**src/rtl/opendap_swdio_sequencer.sv**
```systemverilog
// SWDIO bit sequencer: drives the registered IO flop inputs one cycle ahead of the pad
// and captures read bits from the input flop with its one-cycle lag compensated.
module opendap_swdio_sequencer #(
  parameter  int unsigned W  = 32,
  localparam int unsigned LW = $clog2(W)
) (
  input  logic          clk,
  input  logic          rst,
  input  logic          cmd_valid,
  output logic          cmd_ready,
  input  logic [1:0]    cmd_op,
  input  logic [LW-1:0] cmd_len,
  input  logic          cmd_parity,
  input  logic [W-1:0]  cmd_wdata,
  output logic          rsp_valid,
  output logic [W-1:0]  rsp_rdata,
  output logic          rsp_parity_err,
  output logic          busy,
  output logic          dp_swdo_next,
  output logic          dp_swdo_en_next,
  input  logic          dp_swdi_prev
);

  typedef enum logic [0:0] {S_IDLE, S_SHIFT} state_e;
  typedef enum logic [1:0] {OP_WRITE = 2'b00, OP_READ = 2'b01, OP_TURN = 2'b10, OP_IDLE = 2'b11} op_e;

  state_e        state_q, state_d;
  op_e           op_q, op_d;
  logic          par_en_q, par_en_d;
  logic [LW:0]   rem_q, rem_d;
  logic [LW-1:0] dcnt_q, dcnt_d;
  logic [W-1:0]  sh_q, sh_d;
  logic          wpar_q, wpar_d;
  logic          swdo_q, swdo_d;
  logic          en_q, en_d;

  // Read-cycle tags travel one stage behind the op so capture can overlap the next command.
  logic          rd_v_q, rd_v_d, rd_first_q, rd_first_d;
  logic          rd_par_q, rd_par_d, rd_last_q, rd_last_d;
  logic          stb_v_q, stb_first_q, stb_par_q, stb_last_q;

  logic [W-1:0]  cap_q, cap_d, cap_tmp;
  logic [LW-1:0] idx_q, idx_d, idx_tmp;
  logic          err_tmp;
  logic          rsp_valid_q, rsp_valid_d;
  logic [W-1:0]  rsp_rdata_q, rsp_rdata_d;
  logic          rsp_err_q, rsp_err_d;

  logic [W-1:0]  mask;
  logic          accept;

  assign cmd_ready       = ~rst & ((state_q == S_IDLE) | (rem_q == '0));
  assign accept          = cmd_valid & cmd_ready;
  assign busy            = (state_q == S_SHIFT) | stb_v_q;
  assign dp_swdo_next    = swdo_q;
  assign dp_swdo_en_next = en_q;
  assign rsp_valid       = rsp_valid_q;
  assign rsp_rdata       = rsp_rdata_q;
  assign rsp_parity_err  = rsp_err_q;

  always_comb begin
    state_d    = state_q;
    op_d       = op_q;
    par_en_d   = par_en_q;
    rem_d      = rem_q;
    dcnt_d     = dcnt_q;
    sh_d       = sh_q;
    wpar_d     = wpar_q;
    swdo_d     = 1'b0;
    en_d       = 1'b0;
    rd_v_d     = 1'b0;
    rd_first_d = 1'b0;
    rd_par_d   = 1'b0;
    rd_last_d  = 1'b0;
    mask       = '1;
    if (state_q == S_SHIFT && rem_q != '0) begin
      rem_d = rem_q - (LW+1)'(1);
      if (dcnt_q != '0) dcnt_d = dcnt_q - LW'(1);
      sh_d = sh_q >> 1;
      case (op_q)
        OP_WRITE: begin
          en_d   = 1'b1;
          swdo_d = (dcnt_q != '0) ? sh_q[0] : wpar_q;
        end
        OP_READ: begin
          rd_v_d    = 1'b1;
          rd_par_d  = par_en_q & (dcnt_q == '0);
          rd_last_d = (rem_q == (LW+1)'(1));
        end
        OP_TURN: ;
        OP_IDLE: en_d = 1'b1;
      endcase
    end else if (accept) begin
      state_d  = S_SHIFT;
      op_d     = op_e'(cmd_op);
      par_en_d = cmd_parity & ~cmd_op[1];
      rem_d    = {1'b0, cmd_len} + (LW+1)'(cmd_parity & ~cmd_op[1]);
      dcnt_d   = cmd_len;
      sh_d     = cmd_wdata >> 1;
      mask     = mask >> (LW'(W - 1) - cmd_len);
      wpar_d   = ^(cmd_wdata & mask);
      case (op_e'(cmd_op))
        OP_WRITE: begin
          en_d   = 1'b1;
          swdo_d = cmd_wdata[0];
        end
        OP_READ: begin
          rd_v_d     = 1'b1;
          rd_first_d = 1'b1;
          rd_last_d  = (cmd_len == '0) & ~cmd_parity;
        end
        OP_TURN: ;
        OP_IDLE: en_d = 1'b1;
      endcase
    end else begin
      state_d = S_IDLE;
    end
  end

  // The first strobe of a read restarts the shift register, so back-to-back reads never mix.
  always_comb begin
    cap_d       = cap_q;
    idx_d       = idx_q;
    rsp_valid_d = 1'b0;
    rsp_rdata_d = rsp_rdata_q;
    rsp_err_d   = rsp_err_q;
    cap_tmp     = stb_first_q ? '0 : cap_q;
    idx_tmp     = stb_first_q ? '0 : idx_q;
    err_tmp     = 1'b0;
    if (stb_v_q) begin
      if (stb_par_q) begin
        err_tmp = dp_swdi_prev ^ (^cap_tmp);
      end else begin
        cap_tmp[idx_tmp] = dp_swdi_prev;
        idx_tmp          = idx_tmp + LW'(1);
      end
      cap_d = cap_tmp;
      idx_d = idx_tmp;
      if (stb_last_q) begin
        rsp_valid_d = 1'b1;
        rsp_rdata_d = cap_tmp;
        rsp_err_d   = err_tmp;
      end
    end
  end

  always_ff @(posedge clk or posedge rst) begin
    if (rst) begin
      state_q     <= S_IDLE;
      op_q        <= OP_WRITE;
      par_en_q    <= 1'b0;
      rem_q       <= '0;
      dcnt_q      <= '0;
      sh_q        <= '0;
      wpar_q      <= 1'b0;
      swdo_q      <= 1'b0;
      en_q        <= 1'b0;
      rd_v_q      <= 1'b0;
      rd_first_q  <= 1'b0;
      rd_par_q    <= 1'b0;
      rd_last_q   <= 1'b0;
      stb_v_q     <= 1'b0;
      stb_first_q <= 1'b0;
      stb_par_q   <= 1'b0;
      stb_last_q  <= 1'b0;
      cap_q       <= '0;
      idx_q       <= '0;
      rsp_valid_q <= 1'b0;
      rsp_rdata_q <= '0;
      rsp_err_q   <= 1'b0;
    end else begin
      state_q     <= state_d;
      op_q        <= op_d;
      par_en_q    <= par_en_d;
      rem_q       <= rem_d;
      dcnt_q      <= dcnt_d;
      sh_q        <= sh_d;
      wpar_q      <= wpar_d;
      swdo_q      <= swdo_d;
      en_q        <= en_d;
      rd_v_q      <= rd_v_d;
      rd_first_q  <= rd_first_d;
      rd_par_q    <= rd_par_d;
      rd_last_q   <= rd_last_d;
      stb_v_q     <= rd_v_q;
      stb_first_q <= rd_first_q;
      stb_par_q   <= rd_par_q;
      stb_last_q  <= rd_last_q;
      cap_q       <= cap_d;
      idx_q       <= idx_d;
      rsp_valid_q <= rsp_valid_d;
      rsp_rdata_q <= rsp_rdata_d;
      rsp_err_q   <= rsp_err_d;
    end
  end

endmodule

```
**config.mk**
```make
export PLATFORM = asap7
export DESIGN_NAME = opendap_swdio_sequencer
export DESIGN_NICKNAME = d
export VERILOG_FILES = /design/src/rtl/opendap_swdio_sequencer.sv
export SDC_FILE = /design/constraint.sdc
export NUM_CORES = 1
export LEC_CHECK = 0
export ABC_AREA = 1
export BUFFER_PORTS_ARGS = -buffer_cell BUFx4_ASAP7_75t_R
export CORE_MARGIN = 1
export CORE_UTILIZATION = 55
export CORNER = BC
export CTS_CLUSTER_DIAMETER = 50
export DETAILED_ROUTE_END_ITERATION = 10
export GPL_ROUTABILITY_DRIVEN = 0
export HOLD_SLACK_MARGIN = 6.0
export PLACE_DENSITY = 0.76
export RECOVER_POWER = 100
export SLEW_MARGIN = 20
export SYNTH_ARGS = -nofsm -noshare
export SYNTH_HDL_FRONTEND = slang
export SYNTH_SLANG_ARGS = --single-unit
```
**constraint.sdc**
```tcl
# times in ps, capacitances in fF
create_clock -name clk -period 580 [get_ports clk]
set_input_delay 29 -clock clk [delete_from_list [all_inputs] [get_ports clk]]
set_output_delay 29 -clock clk [all_outputs]
set_load 0.5 [all_outputs]
```
[Word-level counts from Yosys, hierarchy flattened]
Index checks and enable logic that the tools add are counted.
Operators by class
  mux-type cells: 38
  reductions and logical operators: 17
  shift-type cells: 1
  equality and inequality tests: 6
  $lt $le $gt $ge: 2
  bitwise operators: 16
  add/subtract/negate cells: 5
Operator list (count)
  $mux W32: 4
  $reduce_xor A32 Y1: 2
  $and A32 B32 Y32: 1
  $bwmux W32: 1
  $shr A32 B5 Y32 const A: 1
  $mux W1: 25
  $mux W5: 5
  $mux W6: 2
  $logic_not A5 Y1: 2
  $add A5 B6 Y6: 1
  $and A1 B6 Y6: 1
  $eq A6 B1 Y1 const B: 1
  $logic_not A6 Y1: 1
  $lt A5 B6 Y1 const B: 1
  $not A1 Y6: 1
  $reduce_and A2 Y1: 3
  $reduce_bool A6 Y1: 1
  $sub A6 B1 Y6 const B: 1
  $add A5 B1 Y5 const B: 1
  $and A1 B1 Y1: 5
  $demux W1 S5: 1
  $ge A5 B1 Y1 const B: 1
  $not A1 Y1: 5
  $reduce_bool A5 Y1: 1
  11 further kinds: 17
Storage, ports and cells
  register bits: 129
  word-level logic and storage cells: 107
  bits of input ports: 44

[Depth between registers and ports, before layout]
  depth after elaboration: 7
  gate-level depth with buffers: 13
  depth with buffers taken out: 12

[Worst setup path after synthesis]
OpenSTA, ideal clock, no wires.
  kind: input to register
  start point: input rst
  end point: register sh_q[13]
  path slack: 128.9 ps
  arrival time: 436.0 ps
  setup time: 15.1 ps
  stages: 6
  cell sequence: INVx1 > AND3x4 > NOR2x2 > INVx3 > BUFx3 > AOI21x1
Between the ends
  cells in the longest elaborated chain, start to end: 4
RTL lines
  from (decl): RTL line 8  | input logic rst,
  $not A1 Y1: RTL line 52  | assign cmd_ready = ~rst & ((state_q == S_IDLE) | (rem_q == '0));
  $and A1 B1 Y1: RTL line 52
  $and A1 B1 Y1: RTL line 53  | assign accept = cmd_valid & cmd_ready;
  $reduce_bool A2 Y1 (no line)
  to (signal assigned): RTL line 154  | sh_q <= '0;
  to (signal assigned): RTL line 177  | sh_q <= sh_d;
  to (decl): RTL line 32  | logic [W-1:0] sh_q, sh_d;
Every way passes these cells.
A chain may end at the register's enable or synchronous reset.

[Worst setup path after layout]
  start point: input rst
  end point: register rem_q[3]
Between the ends
  cells in the longest elaborated chain, start to end: 4
RTL lines
  $not A1 Y1: RTL line 52
  $and A1 B1 Y1: RTL line 52
  $and A1 B1 Y1: RTL line 53
  $reduce_bool A2 Y1 (no line)
  to (signal assigned): RTL line 175  | rem_q <= rem_d;
  to (decl): RTL line 30  | logic [LW:0] rem_q, rem_d;
Every way passes these cells.

==> results.py <==
metrics = {
    "synth": {
        "synth-seq-area-share_pct": 39.8,
        "synth_cells": 914,
        "synthFlopType": "DFFASRHQNx1",
        "ys_async_sr_fraction_pct": 100,
        "ys_types": 36,
        "mappedNetlistArea_um2": 122,
        "avgSynthCellArea_um2": 0.134,
        "synth_seq_cells": 128,
        "ys.warnings.count": 1,
    },
    "clock_tree": {
        "cts_buffers": 17,
        "clk_pin_slew_ps": 15,
        "cts_tree": "built",
        "clk_path_buf_depth": 2,
        "cts_hold_buf": 44,
        "h-tree-depth": 4,
        "root_buffer": "BUFx4",
        "cts_resized": 0,
        "cts.sinks": 128,
        "clk_latency_ps": 62,
        "cts_setup_buffers": 0,
    },
    "grt": {
        "grt_pass1_wl_um": 3590,
        "grt_pass1_vias": 7631,
        "grt_use_total_pct": 9.48,
        "grt_remaining_overflow": 0,
        "grt_max_degree": 96,
    },
    "floorplanning": {
        "dieArea_um2": 286,
        "die_x_um": 16.9,
        "pin_count": 82,
        "die_h_um": 16.9,
        "rows": 54,
        "core_um2": 217,
        "initial_core_util_pct": 56.4,
    },
    "sta": {
        "report.final.hold_viol_count": 0,
        "finalCritPeriodShare_pct": 69.6,
        "tightest_slew_ps": 345,
        "tns_ps": 0,
        "relSlewSlack_pct": -7.89,
        "worst_clock_skew_ps": 4.29,
        "setup_viol": 0,
        "layout_setup_ws_ps": 177,
        "period_minus_slack_ps": 403,
        "slew_viol_final": 83,
        "rsz0062_at_grt": "no",
        "fmax_mhz": 2480,
    },
    "layout": {
        "final_area_um2": 143,
        "fillers": 1182,
        "fin_nets": 1188,
        "mostFrequentLayoutCells": "DFFASRHQNx1 (128), TIEHIx1 (128), NOR2x1 (120), AO21x1 (120), INVx1 (114)",
        "postLayoutCoreUtil_pct": 66.0,
        "diodes": 0,
        "multi_input_area_um2": 63.3,
        "area_growth_pct": 17.0,
        "layout-drive-gt1-share_pct": 28.8,
        "seq_area_um2": 48.5,
    },
    "critical_path": {
        "critPathBufInv": 5,
        "cp.required_ps": 623,
        "timing.rr.start": "rem_q[1]$_DFFE_PP0P_",
        "rrSetupSlack_ps": 195,
        "path_max_fanout": 42,
        "cp-start-kind": "input pin",
        "critical_path.top_delay_family": "buffers and inverters",
        "critPathSlowestCell": "INVx1",
        "crit_cells": 9,
        "cp-startpoint": "rst",
        "critical_path.cell_chain": "BUFx2, BUFx4, BUFx2, INVx1, AND3x1, NOR2x2, INVx3, OA21x2, OA21x2",
        "end_kind": "flop",
        "cpPeakStageDelay_ps": 85,
        "crit_type": "input pin to flop",
        "worstReg2RegEnd": "rem_q[3]$_DFFE_PP0P_",
        "endpoint": "rem_q[3]$_DFFE_PP0P_",
        "cp.arrival_ps": 446,
        "reg2regPathDepth": 9,
    },
    "min_path": {
        "worstHoldPathCells": 5,
        "hp-class": "input pin to flop",
        "min_from": "cmd_wdata[16]",
    },
    "route": {
        "drt-total-wl_um": 2130,
        "vias": 8119,
        "antenna_left": 0,
        "wl_per_cell_um": 1.69,
        "dr.pass1.iters": 3,
        "drt-initial-drc-count": 119,
        "avgViaCountPerCell": 6.42,
        "drc": 0,
    },
    "flow_run": {
        "cap_violations": 0,
    },
    "run_status": {
        "violations": "slew limit",
        "status": "complete, but fails checks",
    },
    "placement": {
        "port-buffer-count": 81,
        "dpl-instance-area_um2": 135,
        "dp_hpwl_um": 1510,
        "pre_cts_slack_ps": 232,
    },
    "power": {
        "peakVddDrop_v": 0.00528,
        "power_density_nw_per_um2": 14500,
        "leakage_uw": 0.0806,
    },
}
-- worst register-to-register path, stage by stage (launching register included) --
cell	delay (ps)
DFFASRHQNx1	52
AND2x2	24
AND3x1	16
AO21x1	19
BUFx2	44
INVx1	33
NOR2x2	47
INVx3	79
OA21x2	38
OA21x2	17
-- metal layers --
layer	global-route usage, %	wire length (um)
M2	21.0	799
M3	20.6	1130
M4	2.25	152
M5	2.29	51
M6	0	0
M7	0	0
-- power breakdown --
group          switching, uW  leakage, uW  internal, uW
clock                    149      0.00444           200
sequential              71.5       0.0150           506
combinational            552       0.0612           592
-- worst min-delay path by stage --
stage | end | slack [ps]
floorplan | stb_first_q$_DFF_PP0_ | 31
global placement | stb_last_q$_DFF_PP0_ | 31
detailed placement | stb_last_q$_DFF_PP0_ | 31
CTS | sh_q[13]$_DFFE_PP0P_ | 6
global route | sh_q[13]$_DFFE_PP0P_ | 6
finish | sh_q[15]$_DFFE_PP0P_ | 7
-- flip-flops by register name (all words and copies together) (netlist names) --
register	flops
cap_q	32
rd_par_q	1
op_q	2
stb_last_q	1
idx_q	5
stb_par_q	1
rem_q	6
rd_first_q	1
sh_q	31
wpar_q	1
rsp_valid	1
dp_swdo_next	1
dcnt_q	5
dp_swdo_en_next	1
rd_last_q	1
rsp_rdata	32
rd_v_q	1
stb_first_q	1
rsp_parity_err	1
stb_v_q	1
par_en_q	1
state_q	1
-- logic make-up after synthesis --
group,after synthesis,share of synthesized area [%]
DFF,128,39.8
AOI/OAI and AO/OA,240,20.1
other,1,0.0358
and+or+nand+nor,312,23.2
buffers and inverters,169,8.29
xor gates and xnor gates,64,8.66
-- metrics by stage --
step / hold WS, ps / std cells / total power [uW]
after floorplan: 30.8 / 1041 / 1600
after global placement: 31.0 / 1189 / 1710
after detailed placement: 31.4 / 1189 / 1720
after CTS: 6.08 / 1264 / 2070
after global routing: 6.10 / 1264 / 2140
final: 6.93 / 1264 / 2070
-- synthesized netlist by cell type (4+ instances only) --
cell,instances,area [um^2]
AND2x2,61,5.34
AND3x1,23,2.01
AND4x1,5,0.510
AO21x1,120,10.5
AO32x1,5,0.583
AOI211x1,8,1.40
AOI21x1,35,4.08
BUFx2,28,2.04
BUFx3,7,0.612
BUFx6f,6,0.875
DFFASRHQNx1,128,48.5
INVx1,113,4.94
INVx2,7,0.408
NAND2x1,87,7.61
NOR2x1,120,10.5
NOR2x2,4,0.583
OA21x2,47,4.80
OAI21x1,16,1.87
XNOR2x2,9,1.44
XOR2x1,21,3.67
XOR2x2,34,5.45
-- final cells by class --
cell class | count | share of cell area, %
Inverter | 123 | 3.88
Tap cell | 108 | 2.21
Sequential cell | 128 | 34.0
Tie cell | 128 | 3.92
Clock buffer | 20 | 2.74
Multi-Input combinational cell | 616 | 44.3
Clock inverter | 11 | 0.684
Timing Repair Buffer | 130 | 8.29
(Power assumes the default switching activity.)
